## src/rtl/tlb_cache_assoc.sv

```systemverilog
// Thread-tagged set-associative TLB with per-set true LRU, duplicate-free fills
// and a one-set-per-cycle flush engine (global or per-thread).
module tlb_cache_assoc #(
  parameter int unsigned NUM_SETS    = 4,
  parameter int unsigned WAYS        = 2,
  parameter int unsigned THREADS     = 4,
  parameter int unsigned VA_WIDTH    = 32,
  parameter int unsigned PA_WIDTH    = 20,
  parameter int unsigned PAGE_OFFSET = 12,
  localparam int unsigned TidW       = (THREADS > 1) ? $clog2(THREADS) : 1
) (
  input  logic                clock,
  input  logic                reset,
  input  logic                supervisor,
  input  logic                req_valid,
  input  logic [TidW-1:0]     req_thread_id,
  input  logic [VA_WIDTH-1:0] req_virt_addr,
  input  logic                req_write,
  output logic                rsp_valid,
  output logic                rsp_hit,
  output logic                rsp_fault,
  output logic [PA_WIDTH-1:0] rsp_phy_addr,
  input  logic                fill_valid,
  input  logic [TidW-1:0]     fill_thread_id,
  input  logic [VA_WIDTH-1:0] fill_virt_addr,
  input  logic [PA_WIDTH-1:0] fill_phy_addr,
  input  logic                fill_write_priv,
  input  logic                flush_req,
  input  logic                flush_all,
  input  logic [TidW-1:0]     flush_thread_id,
  output logic                flush_busy
);

  localparam int unsigned SetBits = $clog2(NUM_SETS);
  localparam int unsigned SetW    = (SetBits > 0) ? SetBits : 1;
  localparam int unsigned WayW    = (WAYS > 1) ? $clog2(WAYS) : 1;
  localparam int unsigned VpnW    = VA_WIDTH - PAGE_OFFSET;
  localparam int unsigned TagW    = VpnW - SetBits;
  localparam int unsigned PpnW    = PA_WIDTH - PAGE_OFFSET;

  typedef logic [WAYS-1:0][WayW-1:0] ages_t;
  typedef enum logic [0:0] {StIdle, StFlush} state_e;

  function automatic logic [SetW-1:0] set_of(input logic [VA_WIDTH-1:0] va);
    logic [VpnW-1:0] vpn;
    vpn = va[VA_WIDTH-1:PAGE_OFFSET];
    return SetW'(vpn) & SetW'(NUM_SETS - 1);
  endfunction

  function automatic logic [TagW-1:0] tag_of(input logic [VA_WIDTH-1:0] va);
    logic [VpnW-1:0] vpn;
    vpn = va[VA_WIDTH-1:PAGE_OFFSET];
    return TagW'(vpn >> SetBits);
  endfunction

  // Ways younger than the touched one age by one; the touched way becomes youngest.
  function automatic ages_t touch(input ages_t a, input logic [WayW-1:0] way);
    ages_t r;
    r = a;
    for (int i = 0; i < WAYS; i++) begin
      if (a[i] < a[way]) r[i] = a[i] + 1'b1;
    end
    r[way] = '0;
    return r;
  endfunction

  logic            valid_q [NUM_SETS][WAYS];
  logic [TidW-1:0] tid_q   [NUM_SETS][WAYS];
  logic [TagW-1:0] tag_q   [NUM_SETS][WAYS];
  logic [PpnW-1:0] ppn_q   [NUM_SETS][WAYS];
  logic            wp_q    [NUM_SETS][WAYS];
  ages_t           age_q   [NUM_SETS];
  ages_t           age_d   [NUM_SETS];

  state_e          state_q, state_d;
  logic [SetW-1:0] fl_set_q, fl_set_d;
  logic            fl_all_q, fl_all_d;
  logic [TidW-1:0] fl_tid_q, fl_tid_d;

  logic            busy, touch_hit, fill_en;
  logic [SetW-1:0] rset, fset;
  logic [TagW-1:0] rtag, ftag;
  logic            hit_any, fmatch, finv;
  logic [WayW-1:0] hit_way, fmatch_way, finv_way, max_way, fway;

  assign busy      = (state_q == StFlush);
  assign touch_hit = req_valid & ~supervisor & ~busy & hit_any;
  assign fill_en   = fill_valid & ~busy;

  always_comb begin
    rset    = set_of(req_virt_addr);
    rtag    = tag_of(req_virt_addr);
    hit_any = 1'b0;
    hit_way = '0;
    for (int w = 0; w < WAYS; w++) begin
      if (valid_q[rset][w] && tag_q[rset][w] == rtag && tid_q[rset][w] == req_thread_id) begin
        hit_any = 1'b1;
        hit_way = WayW'(w);
      end
    end
  end

  // Fill victim is chosen on ages after this cycle's hit touch, so a just-hit way is spared.
  always_comb begin
    fset       = set_of(fill_virt_addr);
    ftag       = tag_of(fill_virt_addr);
    age_d      = age_q;
    fmatch     = 1'b0;
    fmatch_way = '0;
    finv       = 1'b0;
    finv_way   = '0;
    max_way    = '0;
    if (touch_hit) age_d[rset] = touch(age_q[rset], hit_way);
    for (int w = WAYS - 1; w >= 0; w--) begin
      if (!valid_q[fset][w]) begin
        finv     = 1'b1;
        finv_way = WayW'(w);
      end
    end
    for (int w = 0; w < WAYS; w++) begin
      if (age_d[fset][w] > age_d[fset][max_way]) max_way = WayW'(w);
      if (valid_q[fset][w] && tag_q[fset][w] == ftag && tid_q[fset][w] == fill_thread_id) begin
        fmatch     = 1'b1;
        fmatch_way = WayW'(w);
      end
    end
    fway = fmatch ? fmatch_way : (finv ? finv_way : max_way);
    if (fill_en) age_d[fset] = touch(age_d[fset], fway);
  end

  always_comb begin
    state_d  = state_q;
    fl_set_d = fl_set_q;
    fl_all_d = fl_all_q;
    fl_tid_d = fl_tid_q;
    case (state_q)
      StIdle: begin
        if (flush_req) begin
          state_d  = StFlush;
          fl_set_d = '0;
          fl_all_d = flush_all;
          fl_tid_d = flush_thread_id;
        end
      end
      StFlush: begin
        if (fl_set_q == SetW'(NUM_SETS - 1)) state_d = StIdle;
        else fl_set_d = fl_set_q + 1'b1;
      end
      default: state_d = StIdle;
    endcase
  end

  always_ff @(posedge clock or negedge reset) begin
    if (!reset) begin
      state_q  <= StIdle;
      fl_set_q <= '0;
      fl_all_q <= 1'b0;
      fl_tid_q <= '0;
    end else begin
      state_q  <= state_d;
      fl_set_q <= fl_set_d;
      fl_all_q <= fl_all_d;
      fl_tid_q <= fl_tid_d;
    end
  end

  always_ff @(posedge clock or negedge reset) begin
    if (!reset) begin
      for (int s = 0; s < NUM_SETS; s++) begin
        for (int w = 0; w < WAYS; w++) begin
          valid_q[s][w]  <= 1'b0;
          tid_q[s][w]    <= '0;
          tag_q[s][w]    <= '0;
          ppn_q[s][w]    <= '0;
          wp_q[s][w]     <= 1'b0;
          age_q[s][w]    <= WayW'(w);
        end
      end
    end else begin
      age_q <= age_d;
      if (fill_en) begin
        valid_q[fset][fway] <= 1'b1;
        tid_q[fset][fway]   <= fill_thread_id;
        tag_q[fset][fway]   <= ftag;
        ppn_q[fset][fway]   <= fill_phy_addr[PA_WIDTH-1:PAGE_OFFSET];
        wp_q[fset][fway]    <= fill_write_priv;
      end
      if (busy) begin
        for (int w = 0; w < WAYS; w++) begin
          if (fl_all_q || tid_q[fl_set_q][w] == fl_tid_q) valid_q[fl_set_q][w] <= 1'b0;
        end
      end
    end
  end

  always_ff @(posedge clock or negedge reset) begin
    if (!reset) begin
      rsp_valid    <= 1'b0;
      rsp_hit      <= 1'b0;
      rsp_fault    <= 1'b0;
      rsp_phy_addr <= '0;
    end else begin
      rsp_valid <= req_valid;
      if (req_valid && supervisor) begin
        rsp_hit      <= 1'b1;
        rsp_fault    <= 1'b0;
        rsp_phy_addr <= req_virt_addr[PA_WIDTH-1:0];
      end else if (touch_hit) begin
        rsp_hit      <= 1'b1;
        rsp_fault    <= req_write & ~wp_q[rset][hit_way];
        rsp_phy_addr <= {ppn_q[rset][hit_way], req_virt_addr[PAGE_OFFSET-1:0]};
      end else begin
        rsp_hit      <= 1'b0;
        rsp_fault    <= 1'b0;
        rsp_phy_addr <= '0;
      end
    end
  end

  assign flush_busy = busy;

endmodule

```

## config.mk

```make
export PLATFORM = ihp-sg13g2
export DESIGN_NAME = tlb_cache_assoc
export DESIGN_NICKNAME = d
export VERILOG_FILES = /design/src/rtl/tlb_cache_assoc.sv
export SDC_FILE = /design/constraint.sdc
export NUM_CORES = 1
export LEC_CHECK = 0
export ABC_AREA = 1
export ABC_CLOCK_PERIOD_IN_PS = 6300
export CORE_MARGIN = 22
export CORE_UTILIZATION = 60
export DETAILED_ROUTE_END_ITERATION = 10
export DONT_BUFFER_PORTS = 1
export GPL_ROUTABILITY_DRIVEN = 0
export GPL_TIMING_DRIVEN = 1
export PLACE_DENSITY = 0.76
export SLEW_MARGIN = 10
export SYNTH_ARGS = -nofsm -noshare
export SYNTH_HDL_FRONTEND = slang
export SYNTH_SLANG_ARGS = --single-unit
export TNS_END_PERCENT = 10
```

## constraint.sdc

```tcl
create_clock -name clock -period 6.3 [get_ports clock]
set_input_delay 0.315 -clock clock [delete_from_list [all_inputs] [get_ports clock]]
set_output_delay 0.315 -clock clock [all_outputs]
set_load 0.01 [all_outputs]
```

==> reports/results.tsv, run 1 <==
stage	metric	value	unit
floorplanning	Die Span Y	277	µm
placed_design	Final HPWL DP	57700	µm
timing	slew at the pin closest to its max-slew limit	0.603	ns
critical_path	crit path max fanout	47	
synth	post-synthesis instance total	2220	
clock_tree	clock latency on the worst-skew pair	0.32	ns
routing	Metal4 wire len	7350	µm
timing	min Tclk post-route	4.07	ns
hold_path	Hold EP	rsp_phy_addr[3]	
placed_design	IO buf count	0	
timing	Slew Limit Headroom	0.759	
synth	Syn Area/Cell	14.6	µm²
routing	Metal2 Wirelength	35400	µm
pwr	pwr dens	207	mW/mm²
critical_path	CP endpoint kind	flip-flop	
timing	fin. max-slew vios	0	
critical_path	worst r2r dst	tag_q[76]	
floorplanning	Starting Density	0.607	
clock_tree	clk sinks	277	
synth	synth unique cells	35	
critical_path	Setup Crit Path Kind	input pin to flip-flop	
placed_design	Place WS	2.01	ns
floorplanning	# IOs	123	
timing	Fin Setup TNS	0	ns
clock_tree	CTS H-tree lvls	3	
routing	First-pass DRT Iterations	5	
synth	register area share after synthesis	0.418	
routing	via count	16200	
pwr	Max rail drop VDD	5870	µV
floorplanning	core area	0.0536	mm²
timing	Period Utilization, post-route	0.647	
synth	Synth Cell Area	0.0325	mm²
routing	Total Wirelength	78600	µm
final_layout	multi-input logic area	0.0149	mm²
synth	yosys warns	1	
hold_path	HP Start	req_virt_addr[3]	
critical_path	crit path DAT	4.27	ns
timing	final worst setup slack	2.23	ns
floorplanning	Tap Cells	0	
synth	Syn Nets	2319	
timing	FMAX	245	MHz
global_route	GRT overflow	0	
timing	RSZ-0062 raised after global routing	false	
clock_tree	clock root cell	buf_8	
hold_path	Hold Path Class	input pin to flip-flop	
critical_path	cells on worst reg2reg path	26	
pwr	leakage	1.50	µW
global_route	initial antenna violation count	0	
critical_path	FF-to-FF setup slack	2.71	ns
final_layout	n_diodes	0	
critical_path	worst r2r src	tag_q[1]	
clock_tree	post_cts resized	0	
global_route	number of global-route vias before repair	15400	
routing	initial drt markers	1308	
timing	Worst Skew	0.0126	ns
routing	drt drc	0	
routing	Metal3 Routed Length	35700	µm
timing	max-fanout violation count	0	
critical_path	worst path required time	6.49	ns
final_layout	share of layout cells above drive strength 1	0.142	
status	status	completed	
critical_path	critical path launch point type	input pin	
clock_tree	# Post-CTS Setup Buffers	0	
clock_tree	Longest Clk Path Bufs	3	
hold_path	Worst Hold Depth	1	
flow_run	MaxCap Viol Count	0	
final_layout	Reg area	0.0136	mm²
floorplanning	Die Footprint	0.0766	mm²
synth	synthesized flop and latch total	277	
routing	wire per inst	34.8	µm
clock_tree	Reg clk slew, reported paths	0.02	ns
clock_tree	clock buffer count from CTS	44	
final_layout	nets	2356	
global_route	global-route wire length before repair	117000	µm
final_layout	Layout area overhead	0.0892	%
routing	vias per cell	7.18	
clock_tree	TritonCTS clock tree	built	
routing	antenna-violating nets left	0	
final_layout	FILL cells	2792	
timing	Final Hold Vio Count	0	
global_route	total track usage	0.132	
floorplanning	Horiz. Die Dim	277	µm
timing	setup violators final	0	
floorplanning	FP Rows	61	
global_route	largest net degree at the start of global routing	278	
final cells by class:
| cell class | count | share of cell area |
|---|---|---|
| Sequential cell | 277 | 0.417 |
| Timing Repair Buffer | 188 | 0.0422 |
| Clock buffer | 50 | 0.0630 |
| Multi-Input combinational cell | 1643 | 0.460 |
| Inverter | 103 | 0.0180 |
registers in the layout, indices dropped and copies added, names as in the netlist, 8 cells and up:
register and flops:
tid_q 16, age_q 8, valid_q 8, tag_q 144, ppn_q 64, wp_q 8, rsp_phy_addr 20
per-stage QoR:
stage	cells	utilization	power, µW	hold WS [ns]	cell area, µm²
after floorplan	2220	-	4890	0.266	32500
after global placement	2210	0.569	5020	0.275	30500
after detailed placement	2210	0.569	5100	0.280	30500
after CTS	2260	0.607	6670	0.00895	32500
after global routing	2261	0.607	6960	0.0477	32500
final	2261	0.607	6720	0.0946	32500
where the power goes:
part | total [µW] | switching [µW] | internal [µW]
Combinational | 1450 | 873 | 577
Sequential | 3690 | 377 | 3310
Clock | 1580 | 544 | 1030
worst max path at each step:
stage / from / endpoint / slack, ns / depth (start not counted)
3_5_place_dp: req_virt_addr[12] / tag_q[76] / 2.01 / 27
4_1_cts: req_virt_addr[12] / wp_q[4] / 2.33 / 27
3_3_place_gp: req_virt_addr[12] / tag_q[130] / 2.12 / 27
6_report: req_virt_addr[12] / tag_q[76] / 2.23 / 27
5_1_grt: req_virt_addr[12] / tag_q[130] / 1.91 / 27
2_1_floorplan: req_virt_addr[12] / ppn_q[16] / 3.79 / 31
worst max-delay path, stage by stage:
cell	delay, ns
nor2_2	0.20
buf_1	0.31
buf_1	0.31
nand2_2	0.08
o21ai_1	0.07
nor2_2	0.07
xnor2_1	0.16
nand2_1	0.10
nor3_2	0.21
nand2_2	0.20
nand2_2	0.13
nand2_2	0.13
nor2_2	0.09
nand2_1	0.08
nand3_1	0.06
nand2_1	0.08
nor2_2	0.08
nand2_2	0.07
nand2_2	0.04
nand2_2	0.11
nand2_2	0.10
buf_1	0.26
nand2_2	0.31
buf_1	0.32
buf_1	0.25
nand2_2	0.05
nand2_1	0.05
layer usage:
layer	vias to the layer above	share of wire	GRT usage
Metal5	-	0.0027	0.000495
Metal4	30	0.094	0.0103
Metal3	994	0.45	0.212
Metal2	7597	0.45	0.315
Metal1	7622	-	-
placed cells by master (no fill, tap or decap), types with 3 or more instances in the layout:
| cell | instances |
|---|---|
| nand2_2 | 238 |
| nor2b_1 | 51 |
| and2_1 | 12 |
| nand2_1 | 562 |
| a221oi_1 | 8 |
| nand3_1 | 227 |
| dfrbpq_1 | 277 |
| nor3_1 | 34 |
| xor2_1 | 6 |
| mux2_1 | 3 |
| buf_1 | 187 |
| nor2_2 | 21 |
| buf_16 | 40 |
| a21oi_2 | 5 |
| nand4_1 | 132 |
| buf_8 | 10 |
| xnor2_1 | 37 |
| nand2b_1 | 3 |
| o21ai_1 | 31 |
| a21oi_1 | 30 |
| inv_1 | 99 |
| a22oi_1 | 102 |
| nor4_1 | 11 |
| nor2_1 | 121 |
kinds of logic (layout without fill, tap and decap cells):
| kind of cell | count (synthesis) | count (layout) | synth area share |
|---|---|---|---|
| compound gates | 176 | 176 | 0.0569 |
| xor+xnor | 43 | 43 | 0.0192 |
| buf+inv | 300 | 341 | 0.123 |
| flops | 277 | 277 | 0.418 |
| mux | 3 | 3 | 0.00168 |
| simple gates | 1421 | 1421 | 0.382 |
synth_stat cells (all sizes together):
cell,instances,area share
nand4,132,0.044
o21ai,31,0.0087
nor2b,52,0.015
a22oi,102,0.034
a21oi,35,0.011
and3,1,0.00039
nor3,35,0.010
and2,12,0.0034
inv,103,0.018
buf,197,0.10
nand2,800,0.21
nand3b,2,0.00078
nand2b,3,0.00084
xnor2,37,0.017
nor4,11,0.0037
or4,2,0.00089
nand3,227,0.063
xor2,6,0.0027
or2,2,0.00056
nor2,142,0.034
mux2,3,0.0017
dfrbpq,277,0.42
a221oi,8,0.0036
what timing repair did:
| item | in CTS | in global routing |
|---|---|---|
| setup endpoints to repair | 0 | 0 |
| endpoints found under the hold margin | 0 | 1 |
| hold buffers | 0 | 1 |
Power figures use the tool's default switching activity.
==> run 2: changes to the inputs <==
Settings changed: ABC_CLOCK_PERIOD_IN_PS 6300 to 3700, CORE_UTILIZATION 60 to 58, PLACE_DENSITY 0.76 to 0.77.
Clock period 6.3 ns to 3.7 ns, I/O delays scaled along.
==> reports/results.tsv, run 2 (synthesized netlist as in run 1, its figures left out) <==
stage	metric	value	unit
status	status	completed	
pwr	pwr dens	342	mW/mm²
critical_path	Worst path slowest cell	nor2_1	
clock_tree	clk sinks	277	
global_route	initial antenna violation count	1	
timing	FMAX	324	MHz
routing	wire per inst	34.8	µm
routing	antenna-violating nets left	0	
pwr	cell-internal power	8460	µW
clock_tree	clock latency on the worst-skew pair	0.32	ns
timing	Fin Hold WS	0.00785	ns
critical_path	CP endpoint kind	flip-flop	
floorplanning	Starting Density	0.587	
floorplanning	core area	0.0553	mm²
final_layout	max FFs per register	144	
final_layout	Reg with most FFs	tag_q	
timing	setup violators final	0	
clock_tree	clock buffer count from CTS	44	
clock_tree	TritonCTS clock tree	built	
final_layout	top flop regs	tag_q (144), ppn_q (64), rsp_phy_addr (20)	
placed_design	IO buf count	0	
routing	vias per cell	7.05	
timing	min Tclk post-route	3.09	ns
critical_path	crit-path most repeated cell	nand2_2	
clock_tree	Reg clk slew, reported paths	0.03	ns
final_layout	commonest cells after routing, fill and taps aside	562 x nand2_1, 277 x dfrbpq_1, 238 x nand2_2	
timing	fin. max-slew vios	0	
hold_path	Hold Path Class	input pin to flip-flop	
critical_path	crit path DAT	3.27	ns
floorplanning	# IOs	123	
final_layout	nets	2439	
clock_tree	CTS H-tree lvls	3	
flow_run	MaxCap Viol Count	0	
placed_design	Placed Cells	2237	
timing	Final Hold Vio Count	0	
global_route	global-route wire length before repair	120000	µm
final_layout	Layout area overhead	4.22	%
pwr	Seq pwr share	0.543	
global_route	largest net degree at the start of global routing	278	
routing	drt drc	0	
routing	First-pass DRT Iterations	5	
critical_path	critical path launch point type	input pin	
timing	slew at the pin closest to its max-slew limit	0.827	ns
pwr	clock share of power	0.233	
routing	initial drt markers	1394	
pwr	Comb pwr share	0.224	
floorplanning	Tap Cells	0	
routing	Total Wirelength	81700	µm
clock_tree	Longest Clk Path Bufs	3	
critical_path	family with the most delay on the worst path	simple AND/OR/NAND/NOR gates	
global_route	number of global-route vias before repair	15800	
final_layout	share of layout cells above drive strength 1	0.157	
routing	via count	16600	
critical_path	crit path max fanout	47	
timing	Worst Skew	0.0209	ns
pwr	switching share of power	0.270	
timing	Period Utilization, post-route	0.835	
timing	Fin Setup TNS	0	ns
timing	max-fanout violation count	0	
pwr	leakage	1.55	µW
final_layout	most common cell after layout, fill and taps aside	nand2_1	
clock_tree	clock root cell	buf_8	
timing	RSZ-0062 raised after global routing	false	
floorplanning	Die Footprint	0.0788	mm²
timing	Slew Limit Headroom	0.670	
pwr	sw power	3130	µW
floorplanning	FP Rows	62	
global_route	total track usage	0.134	
critical_path	Setup Crit Path Kind	input pin to flip-flop	
critical_path	max incr delay on CP	0.27	ns
floorplanning	Horiz. Die Dim	281	µm
global_route	GRT overflow	0	
final_layout	Layout Cells excl Fill	2348	
critical_path	Worst Path Buf+Inv	6	
pwr	Max rail drop VDD	19500	µV
floorplanning	Die Span Y	281	µm
placed_design	Final HPWL DP	58300	µm
critical_path	worst path required time	3.88	ns
## run 2: cell types whose count changed in the layout (fill, tap and decap cells not counted), sizes merged
| cell | delta |
|---|---|
| buf | +27 |
| dlygate4sd3 | +56 |
| antennanp | +4 |
## run 2: per-stage QoR
stage	area, µm²	total power [µW]	worst slack (ns)	util
2_1_floorplan	32500	8320	1.32	-
3_3_place_gp	30900	8610	0.379	0.558
3_5_place_dp	30900	8740	0.362	0.558
4_1_cts	33800	11500	0.659	0.611
5_1_grt	33900	12000	0.322	0.612
6_report	33900	11600	0.610	0.612
## run 2: path summary, 6_finish.rpt
kind / start / to / slack (ns) / cells after the start
hold reg to reg: ppn_q[7] / ppn_q[7] / 0.29 / 2
setup / recovery: req_virt_addr[12] / tag_q[107] / 0.61 / 27
hold / removal: req_virt_addr[13] / rsp_phy_addr[13] / 0.008 / 2
min in group asynchronous: reset / ppn_q[3] / 0.02 / 0
max in group asynchronous: reset / tag_q[104] / 3.09 / 0
setup reg to reg: tag_q[73] / tag_q[107] / 0.75 / 25
## run 2: power by group through the flow
stage / clock network (µW) / registers, µW / logic [µW]
2_1_floorplan: 0 / 6080 / 2240
3_3_place_gp: 0 / 6270 / 2350
3_5_place_dp: 0 / 6290 / 2450
4_1_cts: 2670 / 6270 / 2520
5_1_grt: 2800 / 6380 / 2820
6_report: 2700 / 6300 / 2590
## run 2: area by class of cell
class / count / area, µm²
Clock buffer: 50 / 2050
Antenna cell: 4 / 21.8
Multi-Input combinational cell: 1643 / 14900
Timing Repair Buffer: 271 / 2690
Inverter: 103 / 586
Sequential cell: 277 / 13600
Fill cell: 2877 / 21500
## run 2: routing by layer
metal	wire, µm	global-route usage	up-vias
Metal1	-	-	7800
Metal2	36900	0.316	7785
Metal3	37800	0.220	952
Metal4	6790	0.00968	21
Metal5	184	0	-
## run 2: worst register-to-register path, stage delays in order, from the launching register on
cell,delay (ns)
dfrbpq_1,0.20
nand3_1,0.06
nand2_1,0.09
nor2_1,0.13
xnor2_1,0.21
nand2_1,0.09
nor2_1,0.08
nand2_1,0.10
nor2b_2,0.13
nand2_2,0.11
nand2_2,0.10
nand2_2,0.12
nor2_2,0.09
nand2_1,0.06
nand2_1,0.07
nor2_1,0.05
nor2_1,0.09
nand2_2,0.07
nand2_2,0.04
nand2_2,0.04
nand2_2,0.08
buf_2,0.18
buf_1,0.20
buf_1,0.20
nand4_1,0.17
nand2_2,0.07
## run 2: repair_timing
item / 4_1_cts / 5_1_grt
endpoints found under the hold margin: 250 / 1
resized for setup: 0 / 0
hold buffers: 56 / 1
setup buffers: 0 / 0
